**config.mk**
```make
export PLATFORM = ihp-sg13g2
export DESIGN_NAME = sample_framer_flat
export DESIGN_NICKNAME = d
export VERILOG_FILES = /design/src/rtl/sound_loc_pkg.sv /design/src/rtl/sample_framer_if.sv /design/src/rtl/sync_fifo.sv /design/src/rtl/sample_framer.sv /design/src/flat_wrapper.sv
export SDC_FILE = /design/constraint.sdc
export NUM_CORES = 1
export LEC_CHECK = 0
export BUFFER_PORTS_ARGS = -buffer_cell sg13g2_buf_2
export CORE_UTILIZATION = 50
export CTS_BUF_LIST = sg13g2_buf_8
export DETAILED_ROUTE_END_ITERATION = 16
export PLACE_DENSITY = 0.72
export SYNTH_ARGS = -nofsm -noshare
export SYNTH_HDL_FRONTEND = slang
export SYNTH_SLANG_ARGS = --single-unit
export TNS_END_PERCENT = 30
```
**constraint.sdc**
```tcl
create_clock -name clk -period 4.7 [get_ports clk]
set_clock_uncertainty 0.15 [all_clocks]
set_input_delay 0.94 -clock clk [delete_from_list [all_inputs] [get_ports clk]]
set_output_delay 0.94 -clock clk [all_outputs]
set_load 0.03 [all_outputs]
```
**src/rtl/sound_loc_pkg.sv**
```systemverilog
// sound_loc_pkg: shared sample widths and the FIFO entry layout.
package sound_loc_pkg;
  localparam int SAMPLE_W = 16;
  localparam int CH_W = 3;
  typedef struct packed {
    logic [CH_W-1:0]     ch;
    logic [SAMPLE_W-1:0] data;
  } entry_t;
endpackage

```
**src/rtl/sample_framer_if.sv**
```systemverilog
// sample_framer_if: sample input stream and tagged output stream of the framer.
interface sample_framer_if;
  import sound_loc_pkg::*;
  logic [SAMPLE_W-1:0] in_data;
  logic                in_valid;
  logic [SAMPLE_W-1:0] out_data;
  logic [CH_W-1:0]     out_ch;
  logic                out_sof;
  logic                out_valid;
  logic                out_ready;
  modport slave (input in_data, in_valid, out_ready, output out_data, out_ch, out_sof, out_valid);
  modport master (output in_data, in_valid, out_ready, input out_data, out_ch, out_sof, out_valid);
endinterface

```
**src/rtl/sync_fifo.sv**
```systemverilog
// sync_fifo: circular FIFO with extra-MSB pointers; head is read straight from storage.
module sync_fifo #(
  parameter int W = 19,
  parameter int DEPTH = 16
) (
  input  logic                     clk,
  input  logic                     rst,
  input  logic                     push,
  input  logic [W-1:0]             wdata,
  input  logic                     pop,
  output logic [W-1:0]             rdata,
  output logic                     valid,
  output logic [$clog2(DEPTH):0]   free
);
  localparam int AW = $clog2(DEPTH);
  logic [W-1:0] mem [DEPTH];
  logic [AW:0] wptr, rptr;
  logic full, empty;
  assign empty = wptr == rptr;
  assign full = (wptr[AW] != rptr[AW]) && (wptr[AW-1:0] == rptr[AW-1:0]);
  assign valid = !empty;
  // Head reads as zero when empty so outputs are clean after reset.
  assign rdata = empty ? '0 : mem[rptr[AW-1:0]];
  assign free = (AW+1)'(DEPTH) - (wptr - rptr);
  always_ff @(posedge clk) begin
    if (!rst) begin
      wptr <= '0;
      rptr <= '0;
    end else begin
      if (push && !full) wptr <= wptr + 1'b1;
      if (pop && !empty) rptr <= rptr + 1'b1;
    end
  end
  always_ff @(posedge clk)
    if (push && !full) mem[wptr[AW-1:0]] <= wdata;
endmodule

```
**src/rtl/sample_framer.sv**
```systemverilog
// sample_framer: tags ADC samples with channel index, admits whole frames into a FIFO,
// drops frames that do not fit and truncates frames after an input gap.
module sample_framer
  import sound_loc_pkg::*;
#(
  parameter int NUM_CH = 4,
  parameter int DEPTH = 16,
  parameter int GAP_CYCLES = 64
) (
  input  logic                 clk,
  input  logic                 rst,
  sample_framer_if.slave       bus,
  input  logic                 clr_flags,
  output logic                 overflow,
  output logic                 partial,
  output logic [15:0]          frame_count
);
  localparam int AW = $clog2(DEPTH);
  localparam int GW = $clog2(GAP_CYCLES + 1);
  localparam logic [CH_W-1:0] LAST = CH_W'(NUM_CH - 1);
  localparam logic [GW-1:0] GAP = GW'(GAP_CYCLES);
  logic [CH_W-1:0] ch_idx;
  logic [GW-1:0] gap;
  logic drop, fits, last, push, drop_set, timeout, valid;
  logic [AW:0] free;
  entry_t wr, rd;
  assign fits = free >= (AW+1)'(NUM_CH);
  assign last = ch_idx == LAST;
  assign push = bus.in_valid && (ch_idx == '0 ? fits : !drop);
  assign drop_set = bus.in_valid && ch_idx == '0 && !fits;
  // Timeout fires on the edge where the timer steps onto GAP_CYCLES.
  assign timeout = !bus.in_valid && gap == GAP - 1'b1 && ch_idx != '0;
  assign wr = '{ch: ch_idx, data: bus.in_data};
  sync_fifo #(.W($bits(entry_t)), .DEPTH(DEPTH)) u_fifo (
    .clk(clk),
    .rst(rst),
    .push(push),
    .wdata(wr),
    .pop(bus.out_ready),
    .rdata(rd),
    .valid(valid),
    .free(free)
  );
  assign bus.out_data = rd.data;
  assign bus.out_ch = rd.ch;
  assign bus.out_valid = valid;
  assign bus.out_sof = valid && rd.ch == '0;
  always_ff @(posedge clk) begin
    if (!rst) begin
      ch_idx <= '0;
      gap <= '0;
      drop <= 1'b0;
      overflow <= 1'b0;
      partial <= 1'b0;
      frame_count <= '0;
    end else begin
      gap <= bus.in_valid ? '0 : (gap == GAP ? gap : gap + 1'b1);
      if (bus.in_valid) begin
        ch_idx <= last ? '0 : ch_idx + 1'b1;
        drop <= last ? 1'b0 : (ch_idx == '0 ? !fits : drop);
      end else if (timeout) begin
        ch_idx <= '0;
        drop <= 1'b0;
      end
      overflow <= drop_set || (overflow && !clr_flags);
      partial <= (timeout && !drop) || (partial && !clr_flags);
      if (push && last) frame_count <= frame_count + 1'b1;
    end
  end
endmodule

```
**src/flat_wrapper.sv**
```systemverilog
// flat-port wrapper written by rule: the top's interface ports become plain ports
module sample_framer_flat import sound_loc_pkg::*;
#(
  parameter int NUM_CH = 4,
  parameter int DEPTH = 16,
  parameter int GAP_CYCLES = 64
)
  (clk, rst, clr_flags, overflow, partial, frame_count, bus_in_data, bus_in_valid, bus_out_ready, bus_out_data, bus_out_ch, bus_out_sof, bus_out_valid);
  sample_framer_if bus_i ();
  input  logic clk;
  input  logic rst;
  input  logic clr_flags;
  output logic overflow;
  output logic partial;
  output logic [15:0] frame_count;
  input wire logic [$bits(bus_i.in_data)-1:0] bus_in_data;
  input wire logic [$bits(bus_i.in_valid)-1:0] bus_in_valid;
  input wire logic [$bits(bus_i.out_ready)-1:0] bus_out_ready;
  output wire logic [$bits(bus_i.out_data)-1:0] bus_out_data;
  output wire logic [$bits(bus_i.out_ch)-1:0] bus_out_ch;
  output wire logic [$bits(bus_i.out_sof)-1:0] bus_out_sof;
  output wire logic [$bits(bus_i.out_valid)-1:0] bus_out_valid;
  assign bus_i.in_data = bus_in_data;
  assign bus_i.in_valid = bus_in_valid;
  assign bus_i.out_ready = bus_out_ready;
  assign bus_out_data = bus_i.out_data;
  assign bus_out_ch = bus_i.out_ch;
  assign bus_out_sof = bus_i.out_sof;
  assign bus_out_valid = bus_i.out_valid;
  sample_framer #(.NUM_CH(NUM_CH), .DEPTH(DEPTH), .GAP_CYCLES(GAP_CYCLES)) u_core (.clk(clk), .rst(rst), .bus(bus_i), .clr_flags(clr_flags), .overflow(overflow), .partial(partial), .frame_count(frame_count));
endmodule
```
==> results.toml, run 1 <==
[synthesis]
synth_top_area_cell = "dfrbpq_1"
ys_seq_area_share_pct = 57.14
synth.most_common_cell = "dfrbpq_1"
synth_cell_types = 35
netlist_area_sq_um = 29750
synth-seq-cells = 347
yosys_warnings = 1
synth_commonest_cells = "dfrbpq_1 (347), mux2_1 (309), mux4_1 (95)"
synth_top_area_share_pct = 57.14
syn_area_per_cell_sq_um = 27.22
syn_inst = 1093
synth_area_leaders = "dfrbpq_1 (57%), mux2_1 (19%), mux4_1 (12%)"
ys.flop_type = "dfrbpq_1"

[run]
cap_viol_max_count = 0

[detailed_routing]
first_pass_iters = 4
viasPerCell = 5.875
drt_iter0_drc = 333
wl_mm = 48.74
drc = 0
via_count = 9183
wl_metal2_mm = 25.42
wl_metal3_mm = 22.81
metal4_length_um = 500
ant_nets = 0
wl_per_cell_um = 31.18
top_layer_used = "Metal5"

[clock_network]
clock_path_buffers = 3
ctsHtreeMaxLevel = 3
clkSinkCount = 347
cts_tree = "done"
post_cts_resized = 0
cts_setup_buffers = 0
cts_made_buffers = 53
clk_latency_ns = 0.29
hold_buffers = 0
clk_pin_slew_ns = 0.03
cts_root_buffer = "buf_8"

[finish]
instances_no_fill = 1563
nets = 1581
finish.instance_area_sq_um = 33800
layout-drive-gt1-share_pct = 8.573
final.fill_count = 2898
area_growth_pct = 13.61
n_antenna_cell = 0
final_util_pct = 57.41

[setup_path]
crit_buf_inv = 4
crit_type = "flop to output pin"
reg2reg_from = "u_core.ch_idx[0]"
crit_required_ns = 3.61
r2r_end = "u_core.u_fifo.mem[14][16]"
crit_path_end_kind = "output pin"
crit_family = "buffers and inverters"
path_max_fanout = 8
path_common_cell = "buf_2"
crit_end = "bus_out_data[8]"
crit_cells = 7
cpMaxStageDelayCell = "dfrbpq_1"
reg2reg_setup_slack_ns = 2.22
startpoint_type = "flop"
reg2reg_depth = 7
slowest_delay_ns = 0.36
critical_path_arrival_ns = 2.23
crit_path_cell_trace = "buf_2 -> buf_2 -> buf_1 -> mux4_1 -> mux4_1 -> and2_1 -> buf_2"

[placement]
routabilityCongestion = 0.4920
port_buffers = 59
post-place-ws_ns = 1.604
place_area_sq_um = 32450
numPlacedInstances = 1505
hpwl_mm = 35.66

[pwr]
power.total_mw = 6.731
peakVddDrop_mv = 2.504
leakage_nw = 1763
p_per_area_nw_per_um2 = 199.1

[sta]
post-route-period-util_pct = 70.71
grt_setup_unrepaired = "false"
drv_slew = 0
drv_fanout = 0
setup_ws_ns = 1.377
hold_violations = 0
slew_headroom_pct = 60.64
holdWs_ns = 0.1625
tns_ns = 0
max_freq_mhz = 300.9
finalSetupViolations = 0
worst_pin_slew_ns = 0.9870
min_period_ns = 3.323

[global_routing]
grt-ovfl-total = 0
gr-usage-all-layers_pct = 8.286
grt_pass1_vias = 10240
grt_max_degree = 9
antenna_found_initial = 0
grt_pass1_wl_mm = 74.55

[die]
ios = 60
num_rows = 64
n_tap_cell = 0
start_util_pct = 50.54
die_height_um = 278.9
die_area_sq_um = 77800
core_sq_um = 58870
die_x_um = 278.9

[run_status]
outcome = "completed"

[hold_path]
hold_class = "flop to flop"
==> placed cells by master, fill, tap and decap left out, drive strengths merged <==
cell type  Yosys  routed
buf          115     238
a22oi          2       2
nor2b          3       3
and2          27      27
or4            5       5
or3            3       3
tiehi          1     347
a221oi         3       3
a21o           2       2
nor3           9       9
xor2          16      16
xnor2         14      14
mux4          95      95
nor2          45      45
nand3b         2       2
nand4         10      10
nand2         15      15
nand3         12      12
inv           11      12
o21ai          9       9
a21oi          8       8
nor4          12      12
dfrbpq       347     347
mux2         309     309
and3           3       3
nand2b        11      11
or2            4       4
==> layer usage <==
layer	global-route usage [%]	up-vias
Metal2	19.32	4170
Metal5	0	-
Metal1	-	4939
Metal3	14.25	72
Metal4	0	2
==> sequential cells by signal, summed over array words and instances (netlist names), named ones only <==
name                flops
u_core.ch_idx           3
u_core.drop             1
u_core.frame_count     16
u_core.gap              7
u_core.overflow         1
u_core.partial          1
u_core.u_fifo.mem     304
u_core.u_fifo.rptr      5
u_core.u_fifo.wptr      5
==> cell families after synthesis <==
| logic type | share of synthesized area [%] |
|---|---|
| multiplexers | 31.01 |
| flip-flops | 57.14 |
| AND/OR/NAND/NOR | 5.098 |
| buffers and inverters | 4.409 |
| XOR/XNOR | 1.464 |
| AO/OA/AOI/OAI | 0.8596 |
| other | 0.02439 |
==> tightest hold or removal path, delay by kind of cell (launching register included) <==
family | cells | cell delay (ns)
simple gates | 1 | 0.05
compound gates | 1 | 0.05
flops | 1 | 0.18
==> layout make-up <==
class	instances	area [sq um]	area share, %
clock buffers	57	1344	3.978
clock inverters	1	10.89	0.03221
inverters	11	61.69	0.1825
multi-input cells	619	11430	33.83
flip-flops and latches	347	17000	50.29
tie cells	347	2518	7.451
repair buffers	181	1432	4.235
==> report_power, final <==
| part | switching (mW) | internal, mW |
|---|---|---|
| logic | 0.317 | 0.389 |
| registers | 0.0910 | 4.31 |
| clock network | 0.728 | 0.895 |
==> worst min-delay path by stage <==
| stage | start | endpoint | slack (ns) | depth (start not counted) |
|---|---|---|---|---|
| 2_1_floorplan | u_core.u_fifo.mem[12][10] | u_core.u_fifo.mem[12][10] | 0.15 | 1 |
| 3_3_place_gp | u_core.u_fifo.mem[12][11] | u_core.u_fifo.mem[12][11] | 0.16 | 1 |
| 3_5_place_dp | u_core.overflow | u_core.overflow | 0.15 | 2 |
| 4_1_cts | u_core.u_fifo.mem[1][10] | u_core.u_fifo.mem[1][10] | 0.17 | 1 |
| 5_1_grt | u_core.u_fifo.mem[1][10] | u_core.u_fifo.mem[1][10] | 0.17 | 1 |
| 6_report | u_core.overflow | u_core.overflow | 0.16 | 2 |
Note: power is estimated with default switching activity, not from simulation.
==> inputs of run 2 (changes only) <==
- ABC_AREA: not set -> 1
- PLACE_DENSITY: 0.72 -> 0.74
- clock period: 4.7 -> 2.9 ns (I/O delays scaled with it)
==> run 2 against run 1 <==
- synthesized cell count up 97%
- sequential power increased by 66%
- clock power grew 65%
- setup slack got worse by 1.1 ns
- via count is 67% higher
- non-clock buffer count increased by 121
- highest routed layer unchanged
- clock-buffer cell count stayed put
- global-route usage rose by 2.2 points
- flip-flop and latch count is the same
- critical path depth up 3
==> results.toml, run 2 <==
[sta]
min_period_ns = 2.672
hold_violations = 0
setup_ws_ns = 0.2275
drv_fanout = 0
finalSetupViolations = 0
holdWs_ns = 0.1271
post-route-period-util_pct = 92.15
drv_slew = 0
tns_ns = 0
worst_pin_slew_ns = 0.5019
slew_headroom_pct = 79.98
grt_setup_unrepaired = "false"
max_freq_mhz = 374.2

[hold_path]
holdCritStartpoint = "u_core.gap[0]"
min_to = "u_core.gap[0]"
hold_class = "flop to flop"
min_path_cells = 1

[synthesis]
ys.flop_type = "dfrbpq_1"
syn_area_per_cell_sq_um = 15.45
yosys_warnings = 1
synth_area_leaders = "dfrbpq_1 (51%), nand2_1 (8.9%), o21ai_1 (8.5%)"
synth_mux_area_share_pct = 0.05450
synth-seq-cells = 347
synth_cell_types = 31
synth_commonest_cells = "nand2_1 (407), dfrbpq_1 (347), o21ai_1 (311)"
synth_top_area_cell = "dfrbpq_1"
synthXorXnorAreaFrac_pct = 0.5232
synth_top_area_share_pct = 51.06
synth_comb_area_leader = "simple AND/OR/NAND/NOR gates"
synthSimpleGateAreaFrac_pct = 22.78
synth.most_common_cell = "nand2_1"
synth_compound_area_share_pct = 13.60
netlist_area_sq_um = 33290
ys_seq_area_share_pct = 51.06
syn_inst = 2155

[setup_path]
critical_path_arrival_ns = 1.94
cpMaxStageDelayCell = "dfrbpq_1"
crit_path_cell_trace = "buf_1 -> buf_1 -> buf_1 -> buf_1 -> a21oi_1 -> o21ai_1 -> nand3_1 -> nand3_1 -> a21oi_1 -> buf_2"
path_common_cell = "buf_1"
crit_family = "buffers and inverters"
path_max_fanout = 8
r2r_end = "u_core.u_fifo.mem[0][6]"
slowest_delay_ns = 0.25
reg2reg_setup_slack_ns = 0.59
reg2reg_from = "u_core.u_fifo.wptr[3]"
crit_required_ns = 2.17
startpoint_type = "flop"
crit_buf_inv = 5
crit_type = "flop to output pin"
reg2reg_depth = 14
crit_path_end_kind = "output pin"

[pwr]
p_comb_share_pct = 11.2
p_switching_mw = 2.261
sw_frac_of_total_pct = 20.11
internal-power_mw = 8.976
p_per_area_nw_per_um2 = 305.6
seq_power_share_pct = 65.0
clkPwrFrac_pct = 23.8
leakage_nw = 1931
peakVddDrop_mv = 7.992
power.total_mw = 11.24

[clock_network]
clk_pin_slew_ns = 0.03
clk_latency_ns = 0.30
clkSinkCount = 347
cts_made_buffers = 53
cts_tree = "done"
clock_path_buffers = 3
ctsHtreeMaxLevel = 3
cts_root_buffer = "buf_8"
hold_buffers = 0

[detailed_routing]
viasPerCell = 5.754
drt_iter0_drc = 999
ant_nets = 0
via_count = 15380
wl_mm = 69.35
drc = 0
first_pass_iters = 5
wl_per_cell_um = 25.95

[finish]
nets = 2690
final_common_cell = "nand2_1"
final_cell_mix = "nand2_1 (407), dfrbpq_1 (347), tiehi (347)"
largest_reg_flops = 304
layout-drive-gt1-share_pct = 10.03
finish.instance_area_sq_um = 36770
area_growth_pct = 10.45
final_util_pct = 56.33
n_antenna_cell = 0
instances_no_fill = 2672

[die]
die_height_um = 293.0
n_tap_cell = 0
num_rows = 67
die_area_sq_um = 85870
die_x_um = 293.0
core_sq_um = 65280
ios = 60
start_util_pct = 51.00

[global_routing]
grt-ovfl-total = 0
grt_pass1_vias = 15480
antenna_found_initial = 0
gr-usage-all-layers_pct = 10.50
grt_max_degree = 9
grt_pass1_wl_mm = 106.3

[run]
cap_viol_max_count = 0

[placement]
place_area_sq_um = 35410
routabilityCongestion = 0.4815
hpwl_mm = 54.93
numPlacedInstances = 2614
port_buffers = 59
post-place-ws_ns = 0.4852

[run_status]
outcome = "completed"
-- run 2: kinds of logic after synthesis --
kind of cell | Yosys count
compound gates | 497
xor+xnor | 12
buf+inv | 398
flops | 347
mux | 1
other cells | 1
simple gates | 899
-- run 2: what timing repair did --
item,4_1_cts,5_1_grt
setup buffers,0,0
resized for setup,0,2
hold endpoints to repair,0,0
setup endpoints to repair,0,2
-- run 2: area by class of cell --
class	count	area, sq um
clock buffers	57	1344
clock inverters	1	10.89
fillers	3615	28510
inverters	209	1150
multi-input cells	1409	12300
flip-flops and latches	347	17000
tie cells	347	2518
repair buffers	302	2444
-- run 2: how the worst max path moves through the flow --
| stage | start | to | slack, ns | cells after the start |
|---|---|---|---|---|
| 2_1_floorplan | flop | bus_out_data[10] | 0.97 | 9 |
| 5_1_grt | flop | bus_out_data[2] | 0.02 | 10 |
| 4_1_cts | flop | bus_out_data[2] | 0.13 | 10 |
| 3_3_place_gp | flop | bus_out_data[0] | 0.48 | 10 |
| 3_5_place_dp | flop | bus_out_data[2] | 0.49 | 10 |
| 6_report | flop | bus_out_data[2] | 0.23 | 10 |
-- run 2: power groups by stage --
stage,Combinational [mW],Clock (mW),Sequential [mW]
2_1_floorplan,0.911,0,7.29
3_3_place_gp,1.20,0,7.35
3_5_place_dp,1.23,0,7.37
4_1_cts,1.24,2.67,7.30
5_1_grt,1.41,2.84,7.33
6_report,1.26,2.67,7.31
-- run 2: layer usage --
metal   wire [um]  GRT usage, %
Metal5         60             0
Metal2      33870         24.18
Metal3      33050         18.25
Metal4       2365       0.05965
==> inputs of run 3 (changes only) <==
--- a/config.mk
+++ b/config.mk
@@ -14,4 +14,5 @@
 export SYNTH_ARGS = -nofsm -noshare
 export SYNTH_HDL_FRONTEND = slang
+export SYNTH_HIERARCHICAL = 1
 export SYNTH_SLANG_ARGS = --single-unit
 export TNS_END_PERCENT = 30
==> constraint.sdc (replaced) <==
create_clock -name clk -period 2.9 [get_ports clk]
set_clock_uncertainty 0.15 [all_clocks]
set_input_delay 0.145 -clock clk [delete_from_list [all_inputs] [get_ports clk]]
set_output_delay 0.145 -clock clk [all_outputs]
set_load 0.03 [all_outputs]
==> run 3 against run 2 <==
- sequential share of layout area fell by 1.6 points
- clock power barely moved
- final cell count rose by 7.6%
- register-to-register slack got worse by 0.31 ns
- non-clock buffer count rose by 65
- clock-buffer cell count did not move
- critical path depth rose by 7
- die area rose by 2.0%
- worst hold slack got worse by 0.060 ns
- setup slack improved by 0.049 ns
- largest power group unchanged
==> results.toml, run 3 <==
[run_status]
outcome = "completed"

[global_routing]
grt-ovfl-total = 0
antenna_found_initial = 0
grt_pass1_vias = 16490
grt_max_degree = 9
grt_pass1_wl_mm = 112.0
gr-usage-all-layers_pct = 10.67

[die]
die_height_um = 295.9
ios = 60
die_x_um = 295.9
die_area_sq_um = 87580
start_util_pct = 50.82
n_tap_cell = 0
num_rows = 68
core_sq_um = 66990

[clock_network]
cts_made_buffers = 53
clk_latency_ns = 0.30
ctsHtreeMaxLevel = 3
cts_root_buffer = "buf_8"
post_cts_resized = 0
clk_pin_slew_ns = 0.03
cts_tree = "done"
clkSinkCount = 347
clock_path_buffers = 3

[pwr]
leakage_nw = 1949
peakVddDrop_mv = 13.74
p_per_area_nw_per_um2 = 325.7

[setup_path]
critical_path_arrival_ns = 2.65
crit_end = "u_core/u_fifo/mem[14][11]"
crit_buf_inv = 5
startpoint_type = "flop"
crit_path_cell_trace = "xnor2_1 -> nand2_1 -> o21ai_1 -> nand2_1 -> nand2_1 -> xnor2_1 -> inv_1 -> nand2_1 -> nor2_1 -> nor2_1 -> buf_1 -> buf_1 -> buf_1 -> nand4_1 -> buf_2 -> nand2_1 -> nand2_1"
crit_type = "flop to flop"
path_max_fanout = 8
crit_required_ns = 2.93
crit_cells = 17
slowest_delay_ns = 0.34
r2r_end = "u_core/u_fifo/mem[14][11]"
crit_family = "simple AND/OR/NAND/NOR gates"
path_common_cell = "nand2_1"
reg2reg_from = "u_core/u_fifo/wptr[1]"
crit_path_end_kind = "flop"
cpMaxStageDelayCell = "nand4_1"
reg2reg_setup_slack_ns = 0.28
reg2reg_depth = 17
crit_start = "u_core/u_fifo/wptr[1]"

[detailed_routing]
viasPerCell = 5.737
wl_metal2_mm = 35.38
via_count = 16500
wl_mm = 72.55
metal4_length_mm = 3.480
drt_iter0_drc = 1117
wl_metal3_mm = 33.62
first_pass_iters = 5
ant_nets = 0
wl_per_cell_um = 25.22
drc = 0

[sta]
worst_pin_slew_ns = 0.4688
grt_setup_unrepaired = "false"
drv_slew = 0
drv_fanout = 0
hold_violations = 0
post-route-period-util_pct = 90.47
max_freq_mhz = 381.2
tns_ns = 0
finalSetupViolations = 0
slew_headroom_pct = 81.30
min_period_ns = 2.624

[finish]
final_util_pct = 56.85
final_common_cell = "nand2_1"
finish.instance_area_sq_um = 38090
largest_reg_flops = 304
final.fill_count = 3741
n_antenna_cell = 0
nets = 2894
multi_input_area_sq_um = 13330
area_growth_pct = 11.88
final-seq-area_sq_um = 17000
final_cell_mix = "nand2_1 (737), nand3_1 (466), dfrbpq_1 (347), tiehi (347), buf_1 (273)"
layout-drive-gt1-share_pct = 5.598

[placement]
place_area_sq_um = 36410
routabilityCongestion = 0.5090
port_buffers = 59
hpwl_mm = 55.26

[synthesis]
yosys_warnings = 5
syn_inst = 2327
netlist_area_sq_um = 34050
syn_area_per_cell_sq_um = 14.63

[hold_path]
hold_class = "input pin to flop"

[run]
cap_viol_max_count = 0
==> run 3: repair_timing <==
item | CTS | global route
endpoints found under the setup margin | 0 | 16
endpoints found under the hold margin | 44 | 0
setup buffers | 0 | 1
hold buffers | 19 | 0
==> run 3: final cells by class <==
class / instances / share of cell area [%]
repair buffers: 367 / 7.936
inverters: 157 / 2.277
flip-flops and latches: 347 / 44.63
clock inverters: 1 / 0.02858
clock buffers: 57 / 3.530
multi-input cells: 1600 / 34.99
tie cells: 347 / 6.612
==> run 3: per-stage QoR <==
| stage | power (mW) | instances | hold slack, ns | setup WS, ns |
|---|---|---|---|---|
| CTS | 12.40 | 2875 | 0.02907 | 0.1819 |
| global placement | 9.709 | 2798 | 0.1203 | 0.2667 |
| finish | 12.41 | 2876 | 0.06757 | 0.2764 |
| detailed placement | 9.764 | 2798 | 0.1336 | 0.2030 |
| global route | 12.89 | 2876 | 0.03449 | 0.07679 |
| floorplan | 9.096 | 2672 | 0.08086 | 0.9170 |
==> run 3: power breakdown <==
group	total, mW	switching [mW]	internal [mW]
clock network	2.65	1.20	1.45
logic	2.27	1.56	0.712
registers	7.48	0.212	7.27
total	12.4	2.97	9.43
==> run 3: worst min-delay path by stage <==
stage                             startpoint  cells after the start  slack (ns)                        end
global placement               u_core/gap[0]                      1        0.12              u_core/gap[0]
global route                 bus_in_data[11]                      4        0.03   u_core/u_fifo/mem[5][11]
finish                       bus_in_data[11]                      4        0.07  u_core/u_fifo/mem[13][11]
CTS                          bus_in_data[11]                      4        0.03   u_core/u_fifo/mem[5][11]
floorplan                                rst                      2        0.08     u_core/frame_count[15]
detailed placement  u_core/u_fifo/mem[0][15]                      2        0.13   u_core/u_fifo/mem[0][15]
==> run 3: layer usage <==
layer | track usage, % | share of wire, %
Metal2 | 25.01 | 49
Metal3 | 17.84 | 46
Metal4 | 0.5723 | 4.8
Metal5 | 0 | 0.092
==> run 3: worst min-delay path: cells and delay by family <==
family	cells	cell delay (ns)
buffers and inverters	2	0.22
and+or+nand+nor	2	0.11
